[config.mk]
export PLATFORM = asap7
export DESIGN_NAME = hwpe_stream_source_sequencer_flat
export DESIGN_NICKNAME = d
export VERILOG_FILES = /design/src/rtl/hwpe_stream_source_sequencer_if.sv /design/src/rtl/hwpe_stream_source_sequencer.sv /design/src/flat_wrapper.sv
export SDC_FILE = /design/constraint.sdc
export NUM_CORES = 1
export LEC_CHECK = 0
export BUFFER_PORTS_ARGS = -buffer_cell BUFx4_ASAP7_75t_R
export CORE_ASPECT_RATIO = 0.8
export CORE_MARGIN = 3
export CORE_UTILIZATION = 48
export CORNER = BC
export CTS_CLUSTER_DIAMETER = 30
export DETAILED_ROUTE_END_ITERATION = 8
export HOLD_SLACK_MARGIN = 12.0
export PLACE_DENSITY_LB_ADDON = 0.2
export SKIP_LAST_GASP = 1
export SYNTH_ARGS = -nofsm -noshare
export SYNTH_HDL_FRONTEND = slang
export SYNTH_SLANG_ARGS = --single-unit
[constraint.sdc]
# times in ps, capacitances in fF
create_clock -name clk_i -period 613 [get_ports clk_i]
set_clock_uncertainty 15 [all_clocks]
set_input_delay 0 -clock clk_i [delete_from_list [all_inputs] [get_ports clk_i]]
set_output_delay 0 -clock clk_i [all_outputs]
set_load 1 [all_outputs]
[src/rtl/hwpe_stream_source_sequencer_if.sv]
// Handshake bundles for the source sequencer: descriptor push port and
// the start/done control link towards hwpe_stream_source.
interface hwpe_seq_desc_if #(
    parameter int unsigned ADDR_WIDTH = 32,
    parameter int unsigned SIZE_WIDTH = 16
);
    logic                  valid;
    logic                  ready;
    logic [ADDR_WIDTH-1:0] addr;
    logic [SIZE_WIDTH-1:0] size;

    modport master (output valid, output addr, output size, input ready);
    modport slave  (input valid, input addr, input size, output ready);
endinterface

interface hwpe_seq_src_if #(
    parameter int unsigned ADDR_WIDTH = 32,
    parameter int unsigned SIZE_WIDTH = 16
);
    logic                  req_start;
    logic                  ready_start;
    logic                  done;
    logic [ADDR_WIDTH-1:0] base_addr;
    logic [SIZE_WIDTH-1:0] trans_size;

    modport master (output req_start, output base_addr, output trans_size,
                    input ready_start, input done);
    modport slave  (input req_start, input base_addr, input trans_size,
                    output ready_start, output done);
endinterface

[src/rtl/hwpe_stream_source_sequencer.sv]
// Queues (address, size) descriptors and launches them one at a time on
// hwpe_stream_source, counting completed jobs.
module hwpe_stream_source_sequencer #(
    parameter int unsigned NB_DESC    = 4,
    parameter int unsigned ADDR_WIDTH = 32,
    parameter int unsigned SIZE_WIDTH = 16,
    parameter int unsigned CNT_WIDTH  = 8,
    localparam int unsigned PTR_W     = $clog2(NB_DESC),
    localparam int unsigned LVL_W     = $clog2(NB_DESC + 1)
) (
    input  logic                 clk_i,
    input  logic                 rst_ni,
    input  logic                 clear_i,
    input  logic                 enable_i,
    hwpe_seq_desc_if.slave       desc,
    hwpe_seq_src_if.master       src,
    output logic                 job_done_o,
    output logic [CNT_WIDTH-1:0] job_cnt_o,
    output logic [LVL_W-1:0]     fifo_level_o,
    output logic                 busy_o
);

    typedef enum logic [1:0] {
        S_IDLE  = 2'd0,
        S_START = 2'd1,
        S_RUN   = 2'd2
    } state_t;

    state_t                r_state;
    state_t                w_state_next;

    logic [ADDR_WIDTH-1:0] r_mem_addr [NB_DESC];
    logic [SIZE_WIDTH-1:0] r_mem_size [NB_DESC];
    logic [PTR_W-1:0]      r_wr_ptr;
    logic [PTR_W-1:0]      r_rd_ptr;
    logic [LVL_W-1:0]      r_level;

    logic [ADDR_WIDTH-1:0] r_base_addr;
    logic [SIZE_WIDTH-1:0] r_trans_size;
    logic                  r_job_done;
    logic [CNT_WIDTH-1:0]  r_job_cnt;

    logic                  w_push;
    logic                  w_pop;
    logic                  w_load;
    logic                  w_job_done_next;
    logic                  w_fifo_full;
    logic [ADDR_WIDTH-1:0] w_head_addr;
    logic [SIZE_WIDTH-1:0] w_head_size;

    // Ready looks only at the level, so a full FIFO stays closed even in a pop cycle.
    assign w_fifo_full = (r_level == LVL_W'(NB_DESC));
    assign w_push      = desc.valid & ~w_fifo_full;
    assign w_head_addr = r_mem_addr[r_rd_ptr];
    assign w_head_size = r_mem_size[r_rd_ptr];

    // Storage is left unreset: the level and pointers define which entries are valid.
    generate
        for (genvar gi = 0; gi < NB_DESC; gi++) begin : g_entry
            always_ff @(posedge clk_i) begin
                if (w_push && (r_wr_ptr == PTR_W'(gi))) begin
                    r_mem_addr[gi] <= desc.addr;
                    r_mem_size[gi] <= desc.size;
                end
            end
        end
    endgenerate

    always_comb begin
        w_state_next    = r_state;
        w_pop           = 1'b0;
        w_load          = 1'b0;
        w_job_done_next = 1'b0;
        case (r_state)
            S_IDLE: begin
                if ((r_level != '0) && enable_i) begin
                    w_pop = 1'b1;
                    // Zero-length jobs retire immediately without bothering the source.
                    if (w_head_size != '0) begin
                        w_load       = 1'b1;
                        w_state_next = S_START;
                    end else begin
                        w_job_done_next = 1'b1;
                    end
                end
            end
            S_START: begin
                if (src.ready_start) begin
                    w_state_next = S_RUN;
                end
            end
            S_RUN: begin
                if (src.done) begin
                    w_state_next    = S_IDLE;
                    w_job_done_next = 1'b1;
                end
            end
            default: begin
                w_state_next = S_IDLE;
            end
        endcase
    end

    always_ff @(posedge clk_i) begin
        if (!rst_ni || clear_i) begin
            r_state      <= S_IDLE;
            r_wr_ptr     <= '0;
            r_rd_ptr     <= '0;
            r_level      <= '0;
            r_base_addr  <= '0;
            r_trans_size <= '0;
            r_job_done   <= 1'b0;
            r_job_cnt    <= '0;
        end else begin
            r_state    <= w_state_next;
            r_job_done <= w_job_done_next;
            if (w_push) begin
                r_wr_ptr <= r_wr_ptr + 1'b1;
            end
            if (w_pop) begin
                r_rd_ptr <= r_rd_ptr + 1'b1;
            end
            case ({w_push, w_pop})
                2'b10:   r_level <= r_level + 1'b1;
                2'b01:   r_level <= r_level - 1'b1;
                default: r_level <= r_level;
            endcase
            if (w_job_done_next) begin
                r_job_cnt <= r_job_cnt + 1'b1;
            end
            if (w_load) begin
                r_base_addr  <= w_head_addr;
                r_trans_size <= w_head_size;
            end
        end
    end

    assign desc.ready     = ~w_fifo_full;
    assign src.req_start  = (r_state == S_START);
    assign src.base_addr  = r_base_addr;
    assign src.trans_size = r_trans_size;
    assign job_done_o     = r_job_done;
    assign job_cnt_o      = r_job_cnt;
    assign fifo_level_o   = r_level;
    assign busy_o         = (r_state != S_IDLE) || (r_level != '0);

endmodule
[src/flat_wrapper.sv]
// flat-port wrapper written by rule: the top's interface ports become plain ports
module hwpe_stream_source_sequencer_flat 
#(
    parameter int unsigned NB_DESC    = 4,
    parameter int unsigned ADDR_WIDTH = 32,
    parameter int unsigned SIZE_WIDTH = 16,
    parameter int unsigned CNT_WIDTH  = 8,
    localparam int unsigned PTR_W     = $clog2(NB_DESC),
    localparam int unsigned LVL_W     = $clog2(NB_DESC + 1)
)
  (clk_i, rst_ni, clear_i, enable_i, job_done_o, job_cnt_o, fifo_level_o, busy_o, desc_valid, desc_addr, desc_size, desc_ready, src_req_start, src_base_addr, src_trans_size, src_ready_start, src_done);
  hwpe_seq_desc_if #(.ADDR_WIDTH(ADDR_WIDTH), .SIZE_WIDTH(SIZE_WIDTH)) desc_i ();
  hwpe_seq_src_if #(.ADDR_WIDTH(ADDR_WIDTH), .SIZE_WIDTH(SIZE_WIDTH)) src_i ();
  input  logic clk_i;
  input  logic rst_ni;
  input  logic clear_i;
  input  logic enable_i;
  output logic job_done_o;
  output logic [CNT_WIDTH-1:0] job_cnt_o;
  output logic [LVL_W-1:0] fifo_level_o;
  output logic busy_o;
  input wire logic [$bits(desc_i.valid)-1:0] desc_valid;
  input wire logic [$bits(desc_i.addr)-1:0] desc_addr;
  input wire logic [$bits(desc_i.size)-1:0] desc_size;
  output wire logic [$bits(desc_i.ready)-1:0] desc_ready;
  output wire logic [$bits(src_i.req_start)-1:0] src_req_start;
  output wire logic [$bits(src_i.base_addr)-1:0] src_base_addr;
  output wire logic [$bits(src_i.trans_size)-1:0] src_trans_size;
  input wire logic [$bits(src_i.ready_start)-1:0] src_ready_start;
  input wire logic [$bits(src_i.done)-1:0] src_done;
  assign desc_i.valid = desc_valid;
  assign desc_i.addr = desc_addr;
  assign desc_i.size = desc_size;
  assign desc_ready = desc_i.ready;
  assign src_req_start = src_i.req_start;
  assign src_base_addr = src_i.base_addr;
  assign src_trans_size = src_i.trans_size;
  assign src_i.ready_start = src_ready_start;
  assign src_i.done = src_done;
  hwpe_stream_source_sequencer #(.NB_DESC(NB_DESC), .ADDR_WIDTH(ADDR_WIDTH), .SIZE_WIDTH(SIZE_WIDTH), .CNT_WIDTH(CNT_WIDTH)) u_core (.clk_i(clk_i), .rst_ni(rst_ni), .clear_i(clear_i), .enable_i(enable_i), .desc(desc_i), .src(src_i), .job_done_o(job_done_o), .job_cnt_o(job_cnt_o), .fifo_level_o(fifo_level_o), .busy_o(busy_o));
endmodule
==> flow_metrics.env, run 1 <==
export IMPL_status="finished clean"
export IMPL_drc_errors=0
export IMPL_crit_type="reg2reg"
export IMPL_syn2layout_area_growth_pct=31.7
export IMPL_layout_commonest_cell="BUFx2"
export IMPL_dr_pass1_iters=5
export IMPL_tightest_slew_ps=286
export IMPL_ys_flop_type="DFFHQNx1"
export IMPL_vias=13100
export IMPL_fin_crit_ps=475
export IMPL_routed_wl_um=3760
export IMPL_dieWidth_um=26.7
export IMPL_peakVddDrop_mv=3.04
export IMPL_worst_path_max_delay_cell="DFFHQNx2"
export IMPL_nets=1924
export IMPL_place_ws_ps=174
export IMPL_crit_chain="OA211x2, AO21x1, OR4x1, OR4x1, NAND2x1, BUFx3, OAI21x1, BUFx2, AND3x1, BUFx2"
export IMPL_cts_htree_levels=1
export IMPL_rows=60
export IMPL_final_util_pct=64.8
export IMPL_arrival_ps=530
export IMPL_setup_viol=0
export IMPL_clockBufferDepth=3
export IMPL_grt_max_degree=91
export IMPL_drt_first_iter_violations=244
export IMPL_syn_num_nets=1375
export IMPL_clk_transition_reported_paths_ps=12
export IMPL_timing_fmax_mhz=2110
export IMPL_path_delay_family="simple AND/OR/NAND/NOR gates"
export IMPL_grt_overflow=0
export IMPL_synth_area_top_cells="DFFHQNx1 46%, AO21x1 18%, NOR2x1 13%, OA211x2 7.3%, INVx1 4.4%"
export IMPL_crit_path_start_kind="flop"
export IMPL_hp_class="in2reg"
export IMPL_yosys_cell_types_count=23
export IMPL_yosysWarningCount=1
export IMPL_final_cell_mix="500 x BUFx2, 337 x AO21x1, 258 x DFFHQNx1"
export IMPL_drv_slew=0
export IMPL_synth_top_area_share_pct=46.1
export IMPL_netlist_area_um2=164
export IMPL_slew_headroom_pct=10.6
export IMPL_insertion_delay_ps=76
export IMPL_fin_tns_setup_ps=0
export IMPL_cts_setup_buffers=0
export IMPL_crit_fanout=64
export IMPL_cts_made_buffers=30
export IMPL_die_h_um=22.6
export IMPL_dp_cells=1469
export IMPL_detail_route_antenna_nets=0
export IMPL_postCtsHoldBufs=307
export IMPL_cts_tree="done"
export IMPL_start_util_pct=49.2
export IMPL_async_reset_ff_share_pct=0
export IMPL_grt_pass1_wl_um=5670
export IMPL_slowest_delay_ps=115
export IMPL_gp_congestion=0.539
export IMPL_diodes=0
export IMPL_crit_path_end_kind="flop"
export IMPL_routedWlPerCell_um=1.87
export IMPL_cts_sinks=260
export IMPL_syn_area_per_cell_um2=0.125
export IMPL_grt_use_total_pct=7.06
export IMPL_fin_cells=2012
export IMPL_synth_top_area_cell="DFFHQNx1"
export IMPL_final_hold_viol_count=0
export IMPL_critical_path_buf_inv_count=3
export IMPL_synthCells=1320
export IMPL_required_ps=668
export IMPL_synth_seq_cells=260
export IMPL_boundaryPins=118
export IMPL_min_period_over_period_pct=77.5
export IMPL_ys_seq_area_share_pct=46.1
export IMPL_cts_root_buf="BUFx4"
export IMPL_post_cts_resize_count=0
export IMPL_cap_viol_max_count=0
export IMPL_rsz0062_at_grt="false"
export IMPL_leakagePower_uw=0.135
export IMPL_powerDensity_nw_per_um2=8350
export IMPL_hpwl_um=2200
export IMPL_vias_per_cell=6.49
export IMPL_grt_pass1_vias=11100
export IMPL_drive_above_1_share_pct=42.5
export IMPL_dieArea_um2=602
export IMPL_io_buffers=117
export IMPL_core_um2=334
export IMPL_finalWorstSetupSlack_ps=138
-- sequential cells by signal, indices dropped and copies added, names as in the netlist, named ones only --
register / count
u_core.r_mem_addr: 128
u_core.r_state: 2
u_core.job_cnt_o: 8
u_core.r_rd_ptr: 2
u_core.r_mem_size: 64
u_core.job_done_o: 1
u_core.src.base_addr: 32
u_core.r_wr_ptr: 2
u_core.fifo_level_o: 3
u_core.src.trans_size: 16
-- logic make-up (layout without fill, tap and decap cells) --
kind of cell	count (synthesis)	count (layout)	share of synthesized area, %
flip-flops	260	260	46.1
AO/OA/AOI/OAI	453	453	26.1
buffers and inverters	266	838	9.22
AND/OR/NAND/NOR	335	335	17.9
XOR/XNOR	6	6	0.585
-- stage by stage --
step / total power [µW] / hold WS, ps / area [µm²]
2_1_floorplan: 1150 / -11.4 / 164
3_3_place_gp: 1190 / 8.26 / 173
3_5_place_dp: 1190 / 8.29 / 173
4_1_cts: 1770 / -72.4 / 203
5_1_grt: 1860 / 11.9 / 216
6_report: 1810 / 10.1 / 216
-- worst register-to-register path: stages (launching register included) --
cell      delay, ps
DFFHQNx2        115
OA211x2          83
AO21x1           20
OR4x1            29
OR4x1            79
NAND2x1          33
BUFx3            33
OAI21x1          22
BUFx2            16
AND3x1           11
BUFx2            14
-- cell type report --
class                           instances  area (µm²)
Clock buffer                           55        7.60
Timing Repair Buffer                  616        48.7
Tap cell                              120        3.50
Sequential cell                       260        75.9
Inverter                              167        7.32
Multi-Input combinational cell        794        73.5
Fill cell                            1697         118
-- path summary, 6_finish.rpt --
path	cells after the start	slack [ps]	endpoint	start
min	5	10	u_core.fifo_level_o[2]	clear_i
max reg2reg	10	138	u_core.r_state[0]	flop
max	10	138	u_core.r_state[0]	flop
min reg2reg	2	35	u_core.r_mem_addr[3][18]	u_core.r_mem_addr[3][18]
-- report_power, final --
group / internal [µW] / switching (µW) / total (µW) / leakage (µW)
logic: 251 / 143 / 393 / 0.0893
registers: 805 / 84.3 / 889 / 0.0393
clock network: 297 / 229 / 526 / 0.00620
total: 1350 / 456 / 1810 / 0.135
-- cell usage after synthesis (6+ instances only) --
library cell and number:
AND3x1 9, NAND2x1 52, INVx1 166, DFFHQNx1 260
BUFx3 7, OR3x1 9, OA211x2 103, OR4x1 7
XNOR2x2 6, AND2x2 11, BUFx2 86, OAI21x1 9
AO21x1 337, NOR2x1 242
-- per-layer routing --
metal	wire length, µm	share of wire [%]	track usage [%]
M6	0	0	0
M3	1730	46	13.5
M7	0	0	0
M2	1550	41	17.0
M4	322	8.6	2.01
M5	151	4.0	1.86
Note: power is estimated with default switching activity, not from simulation.
==> run 2, diff against run 1 <==
Clock period 613 ps to 460 ps, I/O delays scaled along.
==> flow_metrics.env, run 2 (same netlist as run 1, synthesis figures left out) <==
export IMPL_hold_end="u_core.r_mem_addr[1][2]"
export IMPL_start_util_pct=49.2
export IMPL_drt_first_iter_violations=283
export IMPL_largest_register="u_core.r_mem_addr"
export IMPL_cap_viol_max_count=0
export IMPL_vias_per_cell=6.43
export IMPL_holdWs_ps=16.8
export IMPL_routed_wl_um=3800
export IMPL_vias=13000
export IMPL_reg2reg_depth=12
export IMPL_dieArea_um2=602
export IMPL_drv_slew=0
export IMPL_ff_latch_area_um2=75.9
export IMPL_crit_path_start_kind="flop"
export IMPL_timing_fmax_mhz=2750
export IMPL_multi_input_area_um2=73.5
export IMPL_boundaryPins=118
export IMPL_cts_made_buffers=30
export IMPL_fin_crit_ps=364
export IMPL_gp_congestion=0.538
export IMPL_diodes=0
export IMPL_grt_overflow=0
export IMPL_layout_commonest_cell="BUFx2"
export IMPL_leakagePower_uw=0.136
export IMPL_final_hold_viol_count=0
export IMPL_worstHoldPathCells=9
export IMPL_peakVddDrop_mv=3.92
export IMPL_largest_reg_flops=128
export IMPL_clockBufferDepth=3
export IMPL_crit_path_end_kind="flop"
export IMPL_setup_viol=0
export IMPL_grt_max_degree=97
export IMPL_cts_root_buf="BUFx4"
export IMPL_path_delay_family="simple AND/OR/NAND/NOR gates"
export IMPL_powerDensity_nw_per_um2=11000
export IMPL_die_h_um=22.6
export IMPL_drc_errors=0
export IMPL_clk_transition_reported_paths_ps=13
export IMPL_min_period_over_period_pct=79.1
export IMPL_core_um2=334
export IMPL_final_cell_mix="501 x BUFx2, 337 x AO21x1, 258 x DFFHQNx1"
export IMPL_insertion_delay_ps=76
export IMPL_crit_type="reg2reg"
export IMPL_tightest_slew_ps=184
export IMPL_cts_tree="done"
export IMPL_nets=1931
export IMPL_syn2layout_area_growth_pct=32.1
export IMPL_dieWidth_um=26.7
export IMPL_cts_htree_levels=1
export IMPL_grt_pass1_vias=11100
export IMPL_grt_use_total_pct=7.10
export IMPL_slowest_delay_ps=67
export IMPL_drive_above_1_share_pct=42.7
export IMPL_rows=60
export IMPL_placed_area_um2=174
export IMPL_required_ps=515
export IMPL_crit_fanout=34
export IMPL_critical_path_buf_inv_count=4
export IMPL_worstSetupPathDepth=12
export IMPL_arrival_ps=419
export IMPL_hpwl_um=2200
export IMPL_rrSetupSlack_ps=96
export IMPL_final_util_pct=65.0
export IMPL_finalPower_uw=2390
export IMPL_rsz0062_at_grt="false"
export IMPL_status="finished clean"
export IMPL_r2r_end="u_core.r_state[0]"
export IMPL_slew_headroom_pct=42.6
export IMPL_crit_chain="BUFx6f, NAND2x1, OA211x2, AO21x1, OR4x1, OR4x1, NAND2x1, BUFx3, OAI21x1, BUFx2, AND3x1, BUFx2"
export IMPL_routedWlPerCell_um=1.89
export IMPL_hp_class="in2reg"
export IMPL_min_from="desc_addr[2]"
export IMPL_fin_tns_setup_ps=0
export IMPL_cts_sinks=260
export IMPL_dr_pass1_iters=4
export IMPL_worst_path_max_delay_cell="DFFHQNx2"
export IMPL_grt_pass1_wl_um=5680
export IMPL_io_buffers=117
export IMPL_detail_route_antenna_nets=0
export IMPL_final_area_um2=217
export IMPL_fill_cells=1737
## run 2: cell count changes in the layout (fill, tap and decap cells not counted), sizes merged
cell,previous run,this run
BUF,671,674
CKINVDC,0,1
## run 2: metal layers
layer  GRT usage (%)  share of wire, %  routed length (µm)  vias to the layer above
M6                 0                 0                   0                        2
M4              1.88               8.8                 334                      123
M5              1.81               3.8                 146                        2
M2              17.3                41                1560                     6816
M7                 0              0.11                   4                        -
M3              13.5                46                1760                      607
M1                 -                 -                   -                     5414
## run 2: layout make-up
| type | instances | share of cell area (%) |
|---|---|---|
| flip-flops and latches | 260 | 34.9 |
| multi-input cells | 794 | 33.8 |
| repair buffers | 623 | 22.8 |
| inverters | 167 | 3.37 |
| clock buffers | 51 | 3.28 |
| well taps | 120 | 1.61 |
| clock inverters | 1 | 0.148 |
## run 2: worst max path at each step
| stage | start | to | slack (ps) |
|---|---|---|---|
| 4_1_cts | flop | u_core.src.base_addr[2] | 103 |
| 2_1_floorplan | flop | u_core.job_cnt_o[7] | 161 |
| 3_5_place_dp | flop | u_core.src.base_addr[1] | 104 |
| 3_3_place_gp | flop | u_core.src.base_addr[1] | 107 |
| 6_report | flop | u_core.r_state[0] | 96 |
| 5_1_grt | flop | u_core.r_state[0] | 88 |
## run 2: metrics by stage
| step | worst slack, ps | instances |
|---|---|---|
| 6_report | 95.9 | 2016 |
| 4_1_cts | 103 | 1833 |
| 3_3_place_gp | 107 | 1475 |
| 3_5_place_dp | 104 | 1475 |
| 5_1_grt | 87.6 | 2016 |
| 2_1_floorplan | 161 | 1320 |
## run 2: timing repair
item | in CTS | in global routing
hold endpoints to repair | 212 | 102
gates resized for setup | 0 | 0
setup buffers | 0 | 0
hold buffers | 306 | 183
## run 2: worst register-to-register path: cells and delay by family (launching register included)
family	cells	stage delay, ps
and+or+nand+nor	5	124
buffers and inverters	4	92
DFF	1	67
AOI/OAI and AO/OA	3	61
## run 2: report_power, final
group          internal, µW  switching (µW)  leakage (µW)
clock network           377             305       0.00594
logic                   335             192        0.0902
registers              1070             111        0.0393
==> run 3, diff against run 2 <==
Clock period 460 ps to 360 ps, I/O delays scaled along.
==> flow_metrics.env, run 3 (same netlist as run 1, synthesis figures left out) <==
export IMPL_slew_headroom_pct=37.3
export IMPL_path_delay_family="simple AND/OR/NAND/NOR gates"
export IMPL_nets=1925
export IMPL_diodes=0
export IMPL_status="finished clean"
export IMPL_place_ws_ps=28.7
export IMPL_final_cell_mix="486 x BUFx2, 337 x AO21x1, 258 x DFFHQNx1"
export IMPL_detail_route_antenna_nets=0
export IMPL_io_buffers=117
export IMPL_path_common_cell="OR4x1"
export IMPL_grt_overflow=0
export IMPL_drt_first_iter_violations=196
export IMPL_grt_use_total_pct=7.12
export IMPL_powerDensity_nw_per_um2=14200
export IMPL_grt_pass1_wl_um=5680
export IMPL_arrival_ps=388
export IMPL_cts_made_buffers=29
export IMPL_routedWlPerCell_um=1.90
export IMPL_boundaryPins=118
export IMPL_drc_errors=0
export IMPL_peakVddDrop_mv=4.90
export IMPL_routed_wl_um=3810
export IMPL_cts_htree_levels=1
export IMPL_required_ps=409
export IMPL_finalWorstSetupSlack_ps=20.8
export IMPL_fin_crit_ps=339
export IMPL_crit_path_start_kind="flop"
export IMPL_p_sw_share_pct=25.1
export IMPL_clockBufferDepth=3
export IMPL_rows=60
export IMPL_drive_above_1_share_pct=42.5
export IMPL_vias_per_cell=6.41
export IMPL_crit_path_end_kind="flop"
export IMPL_cts_tree="done"
export IMPL_clockPowerShare_pct=29.1
export IMPL_dieArea_um2=602
export IMPL_cts_setup_buffers=0
export IMPL_clk_transition_reported_paths_ps=13
export IMPL_setup_viol=0
export IMPL_largest_register="u_core.r_mem_addr"
export IMPL_die_h_um=22.6
export IMPL_grt_pass1_vias=11100
export IMPL_wl_m3_um=1700
export IMPL_layout_commonest_cell="BUFx2"
export IMPL_final_hold_viol_count=0
export IMPL_worst_path_max_delay_cell="DFFHQNx2"
export IMPL_dr_pass1_iters=4
export IMPL_leakagePower_uw=0.137
export IMPL_wl_m2_um=1590
export IMPL_cap_viol_max_count=0
export IMPL_seqPwrFrac_pct=49.0
export IMPL_start_util_pct=49.2
export IMPL_syn2layout_area_growth_pct=32.1
export IMPL_crit_chain="BUFx6f, NAND2x1, OA211x2, AO21x1, OR4x1, OR4x1, OA21x2, BUFx2, OAI21x1, AND3x2"
export IMPL_hp_class="in2reg"
export IMPL_holdWs_ps=16.4
export IMPL_vias=12900
export IMPL_crit_fanout=31
export IMPL_insertion_delay_ps=75
export IMPL_rsz0062_at_grt="false"
export IMPL_cts_root_buf="BUFx4"
export IMPL_cts_sinks=260
export IMPL_hpwl_um=2250
export IMPL_dieWidth_um=26.7
export IMPL_timing_fmax_mhz=2950
export IMPL_wl_m4_um=366
export IMPL_tightest_slew_ps=201
export IMPL_min_period_over_period_pct=94.2
export IMPL_drv_slew=0
export IMPL_crit_type="reg2reg"
export IMPL_slowest_delay_ps=59
export IMPL_power_frac_comb_pct=21.9
export IMPL_p_switching_uw=775
export IMPL_largest_reg_flops=128
export IMPL_intPower_uw=2310
export IMPL_grt_max_degree=97
export IMPL_critical_path_buf_inv_count=2
export IMPL_fin_tns_setup_ps=0
export IMPL_core_um2=334
export IMPL_gp_congestion=0.530
-- run 3: cell types whose count changed in the layout (fill, tap and decap cells not counted), sizes merged --
cell and change:
BUF -6, CKINVDC -1
-- run 3: power by group through the flow --
stage | Sequential (µW) | Combinational (µW) | Clock (µW)
detailed placement | 1540 | 489 | 0
global placement | 1550 | 486 | 0
floorplan | 1530 | 422 | 0
global route | 1520 | 709 | 942
CTS | 1510 | 614 | 906
finish | 1510 | 675 | 898
-- run 3: layout make-up --
type | instances | area (µm²)
clock buffer | 50 | 7.46
fill | 1805 | 117
inverter | 167 | 7.32
multi-input combinational | 794 | 73.5
sequential | 260 | 75.9
tap | 120 | 3.50
timing repair buffer | 618 | 49.6
-- run 3: path summary, 6_finish.rpt --
check / slack [ps] / to / depth (start not counted) / start
setup / recovery: 21 / u_core.job_cnt_o[7] / 10 / flop
hold / removal: 16 / u_core.r_state[0] / 10 / src_ready_start
hold reg to reg: 33 / u_core.job_cnt_o[7] / 2 / u_core.job_cnt_o[7]
setup reg to reg: 21 / u_core.job_cnt_o[7] / 10 / flop
-- run 3: repair_timing --
action,in CTS,in global routing
resized for setup,0,0
hold buffers,309,170
hold endpoints to repair,228,110
-- run 3: routing by layer --
metal / share of wire (%) / GRT usage (%)
M4: 9.6 / 2.04
M7: 0 / 0
M2: 42 / 17.6
M6: 0 / 0
M3: 45 / 13.4
M5: 4.1 / 1.65
-- run 3: worst reg2reg max path, stage by stage, from the launching register on --
cell	delay, ps
DFFHQNx2	59
BUFx6f	29
NAND2x1	15
OA211x2	26
AO21x1	19
OR4x1	26
OR4x1	41
OA21x2	42
BUFx2	26
OAI21x1	9
AND3x2	20
-- run 3: stage by stage --
stage | total power (µW) | cell area (µm²) | instances | utilization [%]
4_1_cts | 3030 | 205 | 1839 | 61.3
2_1_floorplan | 1950 | 164 | 1320 | -
5_1_grt | 3170 | 217 | 2009 | 65.0
3_5_place_dp | 2030 | 175 | 1480 | 52.3
6_report | 3090 | 217 | 2009 | 65.0
3_3_place_gp | 2030 | 175 | 1480 | 52.3
